==> config.mk <==
export PLATFORM = asap7
export DESIGN_NAME = bcd_scroll_display
export DESIGN_NICKNAME = d
export VERILOG_FILES = /design/src/rtl/seg7_pkg.sv /design/src/rtl/hex_to_seg7.sv /design/src/rtl/bcd_scroll_display.sv
export SDC_FILE = /design/constraint.sdc
export NUM_CORES = 1
export LEC_CHECK = 0
export ABC_CLOCK_PERIOD_IN_PS = 545
export BUFFER_PORTS_ARGS = -buffer_cell BUFx4_ASAP7_75t_R
export CAP_MARGIN = 20
export CORE_AREA = 1.5 1.5 13.7 13.9
export CORNER = BC
export CTS_CLUSTER_SIZE = 10
export DETAILED_ROUTE_END_ITERATION = 7
export DIE_AREA = 0 0 15.2 15.4
export HOLD_SLACK_MARGIN = 2.0
export PLACE_DENSITY = 0.72
export SYNTH_ARGS = -nofsm -noshare
export SYNTH_HDL_FRONTEND = slang
export SYNTH_SLANG_ARGS = --single-unit
==> constraint.sdc <==
# times in ps, capacitances in fF
create_clock -name clk -period 545 [get_ports clk]
set_clock_uncertainty 15 [all_clocks]
set_input_delay 109 -clock clk [delete_from_list [all_inputs] [get_ports clk]]
set_output_delay 109 -clock clk [all_outputs]
set_load 3 [all_outputs]
==> src/rtl/seg7_pkg.sv <==
// Shared definitions for the scrolling 7-segment display: blank pattern,
// hex glyph table and a counter-width helper.
package seg7_pkg;

  localparam logic [7:0] SEG_BLANK = 8'hFF;

  // Active-low {g,f,e,d,c,b,a} glyph for one hex nibble.
  function automatic logic [6:0] seg7_hex(input logic [3:0] nib);
    logic [6:0] s;
    case (nib)
      4'h0: s = 7'b1000000;
      4'h1: s = 7'b1111001;
      4'h2: s = 7'b0100100;
      4'h3: s = 7'b0110000;
      4'h4: s = 7'b0011001;
      4'h5: s = 7'b0010010;
      4'h6: s = 7'b0000010;
      4'h7: s = 7'b1111000;
      4'h8: s = 7'b0000000;
      4'h9: s = 7'b0010000;
      4'hA: s = 7'b0001000;
      4'hB: s = 7'b0000011;
      4'hC: s = 7'b1000110;
      4'hD: s = 7'b0100001;
      4'hE: s = 7'b0000110;
      default: s = 7'b0001110;
    endcase
    return s;
  endfunction

  // Bits needed to hold a counter running 0..n-1 (at least one bit).
  function automatic int cnt_w(input int n);
    return (n > 1) ? $clog2(n) : 1;
  endfunction

endpackage

==> src/rtl/hex_to_seg7.sv <==
// Combinational hex-nibble to active-low 7-segment decoder.
module hex_to_seg7
  import seg7_pkg::*;
(
  input  logic [3:0] nib_i,
  output logic [6:0] seg_o
);

  assign seg_o = seg7_hex(nib_i);

endmodule

==> src/rtl/bcd_scroll_display.sv <==
// Scrolling message display: rotates a nibble message one digit per scroll
// tick (or on demand) and time-multiplexes it onto a shared 7-segment bus.
module bcd_scroll_display
  import seg7_pkg::*;
#(
  parameter int          CLK_HZ    = 100_000_000,
  parameter int          SCROLL_HZ = 3,
  parameter int          SCAN_HZ   = 1000,
  parameter int          DIGITS    = 8,
  parameter logic [31:0] INIT_MSG  = 32'h42024137
) (
  input  logic                  clk,
  input  logic                  rst,
  input  logic                  en,
  input  logic                  dir,
  input  logic                  step,
  input  logic                  load,
  input  logic [4*DIGITS-1:0]   load_data,
  output logic [4*DIGITS-1:0]   msg,
  output logic                  scroll_tick,
  output logic [DIGITS-1:0]     an,
  output logic [7:0]            seg
);

  localparam int MSG_W      = 4 * DIGITS;
  localparam int SCROLL_DIV = CLK_HZ / SCROLL_HZ;
  localparam int SCAN_DIV   = CLK_HZ / SCAN_HZ;
  localparam int SCROLL_W   = cnt_w(SCROLL_DIV);
  localparam int SCAN_W     = cnt_w(SCAN_DIV);
  localparam int IDX_W      = cnt_w(DIGITS);

  logic [SCROLL_W-1:0] scroll_cnt_q, scroll_cnt_d;
  logic                scroll_tick_q, scroll_wrap;
  logic [MSG_W-1:0]    msg_q, msg_d, msg_rot;
  logic [SCAN_W-1:0]   scan_cnt_q, scan_cnt_d;
  logic                scan_wrap;
  logic                started_q, started_d;
  logic [IDX_W-1:0]    idx_q, idx_d;
  logic [DIGITS-1:0]   an_q, an_d;
  logic [7:0]          seg_q, seg_d;
  logic [3:0]          nib;
  logic [6:0]          glyph;

  // Digit idx always shows nibble idx of the live message.
  assign nib = msg_q[{idx_q, 2'b00} +: 4];

  hex_to_seg7 u_dec (
    .nib_i (nib),
    .seg_o (glyph)
  );

  // Next-state logic for prescalers, message and scan outputs.
  always_comb begin
    scroll_wrap  = (scroll_cnt_q == SCROLL_W'(SCROLL_DIV - 1));
    scroll_cnt_d = scroll_wrap ? '0 : scroll_cnt_q + 1'b1;

    msg_rot = dir ? {msg_q[3:0], msg_q[MSG_W-1:4]}
                  : {msg_q[MSG_W-5:0], msg_q[MSG_W-1:MSG_W-4]};
    // load beats any rotation; step and an enabled tick merge into one rotate
    msg_d = msg_q;
    if (load)
      msg_d = load_data;
    else if (step || (scroll_wrap && en))
      msg_d = msg_rot;

    scan_wrap  = (scan_cnt_q == SCAN_W'(SCAN_DIV - 1));
    scan_cnt_d = scan_wrap ? '0 : scan_cnt_q + 1'b1;
    // The first scan wrap after reset only arms the outputs on index 0.
    started_d  = started_q | scan_wrap;
    idx_d      = idx_q;
    if (scan_wrap && started_q)
      idx_d = (idx_q == IDX_W'(DIGITS - 1)) ? '0 : idx_q + 1'b1;

    an_d  = started_q ? ~(DIGITS'(1) << idx_q) : '1;
    seg_d = started_q ? {1'b1, glyph} : SEG_BLANK;
  end

  // State and output registers with synchronous reset.
  always_ff @(posedge clk) begin
    if (rst) begin
      scroll_cnt_q  <= '0;
      scroll_tick_q <= 1'b0;
      msg_q         <= INIT_MSG[MSG_W-1:0];
      scan_cnt_q    <= '0;
      started_q     <= 1'b0;
      idx_q         <= '0;
      an_q          <= '1;
      seg_q         <= SEG_BLANK;
    end else begin
      scroll_cnt_q  <= scroll_cnt_d;
      scroll_tick_q <= scroll_wrap;
      msg_q         <= msg_d;
      scan_cnt_q    <= scan_cnt_d;
      started_q     <= started_d;
      idx_q         <= idx_d;
      an_q          <= an_d;
      seg_q         <= seg_d;
    end
  end

  assign msg         = msg_q;
  assign scroll_tick = scroll_tick_q;
  assign an          = an_q;
  assign seg         = seg_q;

endmodule

# After elaboration in Yosys (flattened, before gate mapping)

Memory sizes are Yosys's and may differ from the RTL's. A register that Yosys moved wholly into a read port is not among the register bits.
Index checks and enable logic that the tools add are counted.

$add $sub $neg: 3
Equality and inequality tests: 3
Shift operators: 2
Muxes and demuxes: 4
Bitwise gates (word level): 3
Reduce and logical (&&, ||, !) cells: 7

Operators by type and width:

| kind                  | count |
|---|---|
| $mux 32               | 3 |
| $shiftx 32x6->4       | 1 |
| $add 25x1->25 const B | 1 |
| $eq 25x25->1 const B  | 1 |
| $add 17x1->17 const B | 1 |
| $eq 17x17->1 const B  | 1 |
| $not 8->8             | 1 |
| $shl 1x3->8 const A   | 1 |
| $reduce_or 2->1       | 3 |
| $add 3x1->3 const B   | 1 |
| $eq 3x3->1 const B    | 1 |
| $mux 3                | 1 |
| $logic_and 1x1->1     | 2 |
| $reduce_bool 2->1     | 1 |
| $logic_or 1x1->1      | 1 |
| $not 1->1             | 1 |
| $or 1x1->1            | 1 |

Register bits: 88
Memory bits (read-only): 112
Output and inout bits: 49
Logic and storage cells: 31
Memories kept: 1

Memories:

| name             | words | width | read ports | clocked after Yosys merged registers in | write ports | RTL line       | RTL |
|---|---|---|---|---|---|---|---|
| (name not given) | 16    | 7     | 1          | 1                                       | 0           | seg7_pkg.sv:10 | `case (nib)` |

# Depth between registers and ports, before layout

Gate-level depths: netlist of run 1.

Depth after elaboration: 5
Mapped depth: 10
Depth with buffers taken out: 7

# Modules after synthesis

A second synthesis of run 1 with hierarchy kept.

Cell total of the unflattened synthesis: 601
Area total of the unflattened synthesis: 73.600 um^2

Modules (own cells, without submodules):

| module             | times used | cells an instance | area each (um^2) | sequential area each (um^2) |
|---|---|---|---|---|
| bcd_scroll_display | 1          | 564               | 69.853           | 27.410 |
| hex_to_seg7        | 1          | 37                | 3.747            | 0.000 |

# Worst setup path after synthesis of run 1

OpenSTA, ideal clock, no wires.

Kind: register to register
From: register scan_cnt_q[0]
To: register scan_cnt_q[16]
Setup time: 14.9 ps
Arrival time: 264.0 ps
Required time: 515.1 ps
Setup slack: 251.1 ps
Cell stages (with the launch flop): 8
Buffers on the path: 0
Cells stage by stage: DFFHQNx1 -> OR5x1 -> OR5x1 -> OR5x1 -> OR3x1 -> OR2x2 -> XOR2x2 -> AND2x4

Word-level cells in the longest chain between the ends: 2
Elaborated cells on any way between the ends: 3

RTL lines:

| what                                                                  | RTL line                 | RTL |
|---|---|---|
| start, declared                                                       | bcd_scroll_display.sv:35 | `logic [SCAN_W-1:0] scan_cnt_q, scan_cnt_d;` |
| start signal, assigned                                                | bcd_scroll_display.sv:93 | `scan_cnt_q <= scan_cnt_d;` |
| parallel branches: the longest is 2 deep, another holds $add 17x1->17 | -                        |  |

Parallel ways; which one is timed is not known.
A chain may end at the register's enable or synchronous reset.

# Final worst setup path of run 1

From: register idx_q[1]
To: register seg_q[0], in the netlist seg[0]

Word-level cells in the longest chain between the ends: 1

RTL lines:

| what                   | RTL line                 | RTL |
|---|---|---|
| start, declared        | bcd_scroll_display.sv:38 | `logic [IDX_W-1:0] idx_q, idx_d;` |
| start signal, assigned | bcd_scroll_display.sv:95 | `idx_q <= idx_d;` |
| $shiftx 32x6->4        | bcd_scroll_display.sv:45 | `assign nib = msg_q[{idx_q, 2'b00} +: 4];` |
| end, declared          | bcd_scroll_display.sv:40 | `logic [7:0] seg_q, seg_d;` |

Every way passes these cells.

==> out/metrics.csv, run 1 <==
metric,value,unit
vias in the first global route,5027,
Synth Cell Area,72.7,sq um
synth warn,1,
final setup fails,0,
Starting Density,49.3,%
GRT Overall Usage,8.13,%
pwr/cell area,6470,mW/mm^2
Max IR drop VDD,1.47,mV
largest net degree at the start of global routing,65,
Post-CTS Setup Repair Bufs,0,
routed vias/inst,7.20,
Slew Limit Fails,0,
worst endpoint data arrival time,357,ps
CTS Hold Bufs,0,
Vias,5424,
DRT Pass-1 Iters,5,
outcome,"complete, no violations",
Detail Placement HPWL,1.16,mm
grt total ovfl,0,
Slew HR,41.3,%
# diodes,0,
Final min period,325,ps
CTS tree,done,
nets,697,
hold crit path type,reg -> reg,
final hold vios,0,
htree depth,3,
worst-skew pair later-pin latency,48,ps
unrepaired setup endpoints after global routing,no,
Die X-Extent,15.2,um
Detail Route Antenna Nets,0,
Syn Area/Cell,0.121,sq um
Core ar.,148,sq um
Tcrit/Tclk final,59.6,%
CTS Root Buffer Type,BUFx4,
Worst-Margin Slew,188,ps
io pins,87,
Port Buffers,85,
share of post-route cells with drive strength above 1,34.8,%
Storage cell area,27.4,sq um
Startpoint Class,flip-flop,
syn_nets,639,
Sink Count,94,
Worst Path Max Fanout,34,
dpl ws,211,ps
P_leak,54.0,nW
clock tree buffer depth,2,
crit path kind,reg -> reg,
area grow syn2layout,13.8,%
CP Capture Type,flip-flop,
Max-cap violations,0,
drt wl/cell,2.09,um
DRT iter0 DRCs,169,
Yosys cell types,30,
worst reg2reg setup slack,220,ps
DRT Wirelength,1.57,mm
die area,234,sq um
Fin Setup TNS,0,ps
gp weighted congestion,0.526,
cells after synthesis,601,
area of the multi-input gates,39.5,sq um
Yosys reg bits,94,
PnR worst setup slack,220,ps
row count,45,
sequential area share after synthesis,37.7,%
WP data required,577,ps
Num CTS Buffers,9,
Fill cells,832,
CTS resizes,0,
Worst-path clk slew,19,ps
DIE HEIGHT,15.4,um
post-detailed-route DRC marker count,0,
first-pass GRT wire length,2.47,mm
fmax,3.08,GHz
## critical path: stages (launching register included)
cell	delay [ps]
DFFHQNx1	108
INVx1	62
AO21x1	23
AOI211x1	17
NAND2x1	24
XNOR2x2	29
AO32x1	22
AO221x1	21
## per-layer routing
layer / routed length (um) / GRT usage [%] / vias up / share of wire, %
M5: 61 / 3.02 / 0 / 3.9
M7: 0 / 0 / - / 0
M2: 596 / 17.6 / 2899 / 38
M6: 0 / 0 / 0 / 0
M1: - / - / 2160 / -
M3: 775 / 16.5 / 306 / 49
M4: 139 / 2.35 / 59 / 8.8
## per-stage QoR
stage | power [mW] | instance area, sq um | hold slack [ps] | utilization [%] | std cells
after floorplan | 0.369 | 72.7 | 28.6 | - | 601
final | 0.536 | 82.8 | 31.4 | 56.1 | 753
after detailed placement | 0.400 | 81.3 | 31.2 | 55.1 | 738
after CTS | 0.538 | 82.8 | 31.4 | 56.1 | 753
after global routing | 0.549 | 82.8 | 33.5 | 56.1 | 753
after global placement | 0.399 | 81.3 | 29.5 | 55.1 | 738
## cells in the final DEF (no fill, tap or decap), drive strengths merged, types with 2 or more instances in the layout
cell,count
BUF,101
NAND2,98
DFFHQN,94
INV,67
OA211,60
AO21,53
AND3,39
AND2,29
OR2,24
OR3,22
OAI21,12
OR4,10
OR5,8
XOR2,7
AND4,7
NOR2,6
XNOR2,6
AO221,5
OA21,3
AO32,3
AOI211,2
## sequential cells by signal, summed over array words and instances, names as in the netlist
name          cells
an                8
idx_q             3
msg              32
scan_cnt_q       17
scroll_cnt_q     25
scroll_tick       1
seg               7
started_q         1
## where the power goes
part / internal, mW / switching, mW
registers: 0.269 / 0.0138
clock network: 0.0618 / 0.0840
logic: 0.0601 / 0.0475
## logic make-up after synthesis
logic type | count (synthesis) | share of synthesized area, %
xor gates and xnor gates | 13 | 2.87
other | 1 | 0.0601
DFF | 94 | 37.7
AOI/OAI and AO/OA | 142 | 21.1
buffers and inverters | 106 | 7.96
and+or+nand+nor | 244 | 30.1
adders and majority gates | 1 | 0.180
## cells in the mapped netlist
| cell | count | area, sq um |
|---|---|---|
| AO22x1 | 1 | 0.131 |
| AND2x2 | 28 | 2.45 |
| TIEHIx1 | 1 | 0.0437 |
| INVx1 | 67 | 2.93 |
| AND4x1 | 7 | 0.714 |
| MAJx2 | 1 | 0.131 |
| AOI211x1 | 2 | 0.350 |
| OA21x2 | 3 | 0.306 |
| AO32x1 | 3 | 0.350 |
| OR4x1 | 10 | 1.02 |
| XOR2x2 | 7 | 1.12 |
| OR3x1 | 22 | 1.92 |
| AOI221x1 | 1 | 0.204 |
| AND2x4 | 1 | 0.146 |
| AOI21x1 | 1 | 0.117 |
| AO221x1 | 5 | 0.729 |
| OAI21x1 | 12 | 1.40 |
| BUFx3 | 1 | 0.0875 |
| AND5x1 | 1 | 0.117 |
| AOI22x1 | 1 | 0.146 |
| DFFHQNx1 | 94 | 27.4 |
| AO21x1 | 53 | 4.64 |
| OA211x2 | 60 | 7.00 |
| XNOR2x2 | 6 | 0.962 |
| OR5x1 | 8 | 0.933 |
| NAND2x1 | 98 | 8.57 |
| NOR2x1 | 6 | 0.525 |
| AND3x1 | 39 | 3.41 |
| OR2x2 | 24 | 2.10 |
| BUFx2 | 38 | 2.77 |
## area by class of cell
class,instances,share of cell area [%]
Multi-Input combinational cell,400,47.7
Sequential cell,94,33.1
Timing Repair Buffer,86,10.6
Inverter,67,3.54
Tap cell,90,3.17
Clock buffer,15,1.85
Tie cell,1,0.0528
## worst paths after layout
check                    from          endpoint  cells after the start
max                  idx_q[1]            seg[0]                      7
min          scroll_cnt_q[20]  scroll_cnt_q[20]                      2
max reg2reg          idx_q[1]            seg[0]                      7
min reg2reg  scroll_cnt_q[20]  scroll_cnt_q[20]                      2
Note: power is estimated with default switching activity, not from simulation.
==> run 2, diff against run 1 <==
- ABC_AREA: not set -> 1
- ABC_CLOCK_PERIOD_IN_PS: 545 -> 300
- CORE_AREA: 1.5 1.5 13.7 13.9 -> 1.5 1.5 15.1 15.3
- DIE_AREA: 0 0 15.2 15.4 -> 0 0 16.6 16.8
- PLACE_DENSITY: 0.72 -> 0.71
- clock period: 545 -> 300 ps (I/O delays scaled with it)
==> out/metrics.csv, run 2 <==
metric,value,unit,change
DRT Wirelength,1.88,mm,+19%
CTS resizes,0,,unchanged
most frequent cells in the layout,"NOR2x1 (103), INVx1 (99), DFFHQNx1 (94), BUFx4 (94), NAND2x1 (88)",,
final setup fails,0,,unchanged
Post-CTS Setup Repair Bufs,0,,unchanged
cells after synthesis,764,,+27%
Worst Path Max Fanout,30,,-12%
Non-Filler Instances,937,,+24%
GRT Overall Usage,8.29,%,+0.16 points
Max-cap violations,0,,unchanged
Worst-path clk slew,21,ps,+2 ps
Worst-Margin Slew,124,ps,-64.3 ps
Yosys top cell area share,30.1,%,-7.6 points
Startpoint Class,flip-flop,,
DR WL M4,154,um,+11%
Slew Limit Fails,0,,unchanged
post-detailed-route DRC marker count,0,,unchanged
syn_nets,802,,+26%
worst reg2reg setup slack,48,ps,-172 ps
Num CTS Buffers,9,,unchanged
Vias,6575,,+21%
Sink Count,94,,unchanged
io pins,87,,unchanged
"commonest non-fill, non-tap cell in the layout",NOR2x1,,
max FFs per register,32,,unchanged
Port Buffers,85,,unchanged
M3 WL,926,um,+19%
# diodes,0,,unchanged
Die X-Extent,16.6,um,+9.2%
Yosys reg bits,94,,unchanged
outcome,"complete, no violations",,
nets,871,,+25%
worst-skew pair later-pin latency,50,ps,+2 ps
share of synthesized registers carrying an async set or reset,0,%,unchanged
area grow syn2layout,12.2,%,
Detail Route Antenna Nets,0,,unchanged
htree depth,3,,unchanged
Final min period,252,ps,-72.8 ps
Core ar.,183,sq um,+24%
hold crit path type,in -> reg,,
"Largest delay share family, worst path",simple AND/OR/NAND/NOR gates,,
routed vias/inst,7.02,,-2.6%
final hold vios,0,,unchanged
crit path buf inv count,2,,+1
placed cells,922,,+25%
M2 WL,748,um,+26%
Synth top cells by count,"NOR2x1 (103), INVx1 (99), DFFHQNx1 (94), NAND2x1 (88), AOI21x1 (57)",,
Slew HR,61.4,%,+20 points
first-pass GRT wire length,3.04,mm,+23%
worst endpoint data arrival time,279,ps,-79 ps
worst r2r path cells,10,,+3
Synth area leader,DFFHQNx1,,
WP data required,326,ps,-251 ps
clock tree buffer depth,2,,unchanged
crit path kind,reg -> reg,,
grt total ovfl,0,,unchanged
CTS Root Buffer Type,BUFx4,,
P_leak,64.3,nW,+19%
gp weighted congestion,0.579,,+10%
vias in the first global route,6175,,+23%
Detail Placement HPWL,1.42,mm,+23%
sequential area share after synthesis,30.1,%,-7.6 points
"critical path, cell by cell",BUFx3 > NOR2x1 > INVx1 > AOI21x1 > OAI21x1 > NAND2x2 > NOR2x1 > NOR2x1 > AOI21x1 > NAND2x2,,
Starting Density,49.7,%,+0.46 points
DIE HEIGHT,16.8,um,+9.1%
fmax,3.96,GHz,+29%
Max IR drop VDD,3.25,mV,+120%
CTS tree,done,,
Syn Area/Cell,0.119,sq um,-1.6%
critical path's largest stage delay,45,ps,-62 ps
Synth Cell Area,91.0,sq um,+25%
Yosys cell types,33,,+10%
CTS Hold Bufs,0,,unchanged
DRT Pass-1 Iters,3,,-2
worst hold path depth,2,,unchanged
Tcrit/Tclk final,84.1,%,+24 points
ys flop type,DFFHQNx1,,
synth warn,1,,unchanged
crit path max-delay cell type,DFFHQNx1,,
Fin Setup TNS,0,ps,unchanged
CP Capture Type,flip-flop,,
largest cells by area after synthesis,"DFFHQNx1 (30%), NOR2x1 (9.9%), NAND2x1 (8.5%), AOI21x1 (7.3%), OAI21x1 (6.5%)",,
DRT iter0 DRCs,171,,+1.2%
largest net degree at the start of global routing,65,,unchanged
most common cell in the netlist,NOR2x1,,
die area,279,sq um,+19%
Stages on worst setup path,10,,+3
row count,50,,+11%
unrepaired setup endpoints after global routing,no,,
most frequent CP cell,NOR2x1,,
share of post-route cells with drive strength above 1,27.7,%,-7.1 points
drt wl/cell,2.00,um,-4.2%
pwr/cell area,10900,mW/mm^2,+68%
-- run 2: cell types whose count changed in the layout (fill, tap and decap cells not counted), moves of 20 or more --
| cell | change |
|---|---|
| OA211x2 | -28 |
| AOI21x1 | +56 |
| INVx1 | +32 |
| NOR2x1 | +97 |
| OR3x1 | -20 |
| OAI21x1 | +39 |
-- run 2: logic make-up (layout without fill, tap and decap cells) --
logic type | count (synthesis) | in the layout | synth area share (%)
XOR/XNOR | 9 | 9 | 1.59
other | 1 | 1 | 0.0481
buffers and inverters | 146 | 219 | 9.82
AND/OR/NAND/NOR | 318 | 318 | 34.9
AO/OA/AOI/OAI | 196 | 196 | 23.6
flip-flops | 94 | 94 | 30.1
-- run 2: metal layers --
metal | GRT usage (%) | vias to the layer above | share of wire (%)
M7 | 0 | - | 0
M6 | 0 | 0 | 0
M5 | 1.78 | 0 | 2.5
M4 | 2.69 | 64 | 8.2
M3 | 16.8 | 326 | 49
M2 | 18.9 | 3578 | 40
M1 | - | 2607 | -
-- run 2: final cells by class --
class / instances / area [sq um]
fillers: 962 / 80.9
multi-input cells: 523 / 54.6
flip-flops and latches: 94 / 27.4
repair buffers: 99 / 10.1
inverters: 105 / 4.72
well taps: 100 / 2.92
clock buffers: 15 / 2.33
tie cells: 1 / 0.0437
-- run 2: worst register-to-register path: cells and delay by family (launching register included) --
family / cells / stage delay (ps)
DFF: 1 / 45
and+or+nand+nor: 5 / 99
AOI/OAI and AO/OA: 3 / 35
buffers and inverters: 2 / 51
-- run 2: path summary, 6_finish.rpt --
kind,start,to
worst max register to register,idx_q[0],seg[1]
worst min register to register,scan_cnt_q[0],scan_cnt_q[0]
worst min-delay path,rst,idx_q[2]
worst max-delay path,idx_q[0],seg[1]
-- run 2: where the power goes --
part | switching, mW | internal [mW]
combinational | 0.131 | 0.106
clock | 0.162 | 0.203
sequential | 0.0208 | 0.487
-- run 2: through the flow --
| step | area (sq um) | hold WS, ps | utilization, % | setup WS (ps) | total power [mW] |
|---|---|---|---|---|---|
| CTS | 102 | 16.4 | 55.8 | 53.4 | 1.11 |
| global route | 102 | 16.3 | 55.8 | 37.9 | 1.14 |
| finish | 102 | 18.4 | 55.8 | 47.7 | 1.11 |
| floorplan | 91.0 | 27.8 | - | 84.6 | 0.704 |
| detailed placement | 99.8 | 29.1 | 54.5 | 52.3 | 0.762 |
| global placement | 99.8 | 28.8 | 54.5 | 56.3 | 0.760 |
==> run 3, diff against run 2 <==
- ABC_CLOCK_PERIOD_IN_PS: 300 -> 250
- clock period: 300 -> 250 ps (I/O delays scaled with it)
==> out/metrics.csv, run 3 (synthesized netlist as in run 2, its figures left out) <==
metric,value,unit,change
critical path's largest stage delay,53,ps,+7 ps
gp weighted congestion,0.557,,-3.8%
share of post-route cells with drive strength above 1,29.0,%,+1.3 points
die area,279,sq um,unchanged
Sink Count,94,,unchanged
dpl ws,13.2,ps,-39.1 ps
Fin Setup TNS,0,ps,unchanged
drt wl/cell,2.01,um,+0.31%
Die X-Extent,16.6,um,unchanged
most frequent CP cell,NAND2x1,,
Hold WS,13.2,ps,-5.21 ps
crit path max-delay cell type,DFFHQNx1,,
"commonest non-fill, non-tap cell in the layout",NOR2x1,,
pwr/cell area,12200,mW/mm^2,+13%
io pins,87,,unchanged
final setup fails,0,,unchanged
DIE HEIGHT,16.8,um,unchanged
grt total ovfl,0,,unchanged
CP Capture Type,flip-flop,,
CTS Hold Bufs,0,,unchanged
most frequent cells in the layout,"NOR2x1 (103), INVx1 (99), DFFHQNx1 (94), BUFx4 (94), NAND2x1 (88)",,
Slew HR,64.1,%,+2.7 points
"Design Area, Final",104,sq um,+1.4%
outcome,"complete, no violations",,
area grow syn2layout,13.7,%,
Final Util,56.6,%,+0.76 points
"critical path, cell by cell",INVx3 > NAND2x1 > NOR2x1 > NAND2x1 > NOR2x2 > NAND2x2 > NAND2x1 > BUFx3 > NOR3x1,,
DRT iter0 DRCs,159,,-7.0%
row count,50,,unchanged
hold crit path type,in -> reg,,
CTS resizes,0,,unchanged
Vias,6625,,+0.76%
Fill cells,1008,,+4.8%
Core ar.,183,sq um,unchanged
DP Area,101,sq um,+1.5%
PnR worst setup slack,12.2,ps,-35.5 ps
Tcrit/Tclk final,95.1,%,+11 points
GRT Overall Usage,8.36,%,+0.072 points
fmax,4.21,GHz,+6.1%
htree depth,3,,unchanged
Worst-Margin Slew,115,ps,-8.58 ps
Detail Route Antenna Nets,0,,unchanged
vias in the first global route,6395,,+3.6%
worst endpoint data arrival time,264,ps,-15 ps
Detail Placement HPWL,1.48,mm,+3.8%
nets,885,,+1.6%
DRT Pass-1 Iters,4,,+1
clock tree buffer depth,2,,unchanged
Startpoint Class,flip-flop,,
Starting Density,49.7,%,unchanged
Slew Limit Fails,0,,unchanged
Worst-path clk slew,24,ps,+3 ps
Final min period,238,ps,-14.5 ps
P_leak,65.4,nW,+1.8%
post-detailed-route DRC marker count,0,,unchanged
Max-cap violations,0,,unchanged
largest net degree at the start of global routing,31,,-52%
max FFs per register,32,,unchanged
first-pass GRT wire length,3.08,mm,+1.5%
Post-CTS Setup Repair Bufs,0,,unchanged
Max IR drop VDD,4.24,mV,+30%
CTS tree,done,,
# diodes,0,,unchanged
CTS Root Buffer Type,BUFx4,,
crit path kind,reg -> reg,,
unrepaired setup endpoints after global routing,no,,
final hold vios,0,,unchanged
Worst Path Max Fanout,13,,-57%
Port Buffers,85,,unchanged
Num CTS Buffers,9,,unchanged
WP data required,276,ps,-50 ps
DRT Wirelength,1.91,mm,+1.9%
worst-skew pair later-pin latency,51,ps,about the same
routed vias/inst,6.96,,-0.83%
-- run 3: cell types whose count changed in the layout (fill, tap and decap cells not counted), sizes merged --
cell     delta
BUF        +10
CKINVDC     +2
INV         +3
-- run 3: cell type report --
type / count / area [sq um] / share of cell area [%]
multi-input cells: 523 / 54.6 / 52.8
flip-flops and latches: 94 / 27.4 / 26.5
repair buffers: 113 / 11.5 / 11.1
inverters: 105 / 4.72 / 4.56
well taps: 100 / 2.92 / 2.82
clock buffers: 11 / 1.27 / 1.23
clock inverters: 5 / 1.01 / 0.972
tie cells: 1 / 0.0437 / 0.0423
-- run 3: path summary, 6_finish.rpt --
check / end / slack, ps / start / cells after the start
worst max-delay path: scroll_cnt_q[20] / 12 / scroll_cnt_q[4] / 9
worst max register to register: scroll_cnt_q[20] / 12 / scroll_cnt_q[4] / 9
worst min register to register: scan_cnt_q[0] / 31 / scan_cnt_q[0] / 1
worst min-delay path: msg[27] / 13 / load_data[27] / 4
-- run 3: power by group --
group          internal (mW)  leakage, nW  total, mW  switching [mW]
Combinational          0.131         49.4      0.289           0.158
Sequential             0.585         14.5      0.609          0.0248
Clock                  0.143         1.49      0.368           0.225
-- run 3: metal layers --
| layer | share of wire [%] | global-route usage (%) | wire [um] |
|---|---|---|---|
| M6 | 0 | 0 | 0 |
| M5 | 3.9 | 2.71 | 74 |
| M7 | 0 | 0 | 0 |
| M3 | 49 | 16.9 | 935 |
| M4 | 8.0 | 2.01 | 153 |
| M2 | 39 | 18.9 | 749 |
-- run 3: through the flow --
stage	total power, mW	std cells
finish	1.27	952
global route	1.30	952
CTS	1.27	952
detailed placement	0.920	936
global placement	0.917	936
floorplan	0.845	764
-- run 3: worst max-delay path, delay by kind of cell (launching register included) --
kind          cells  cell delay (ps)
buf+inv           2               42
flops             1               53
simple gates      7              116
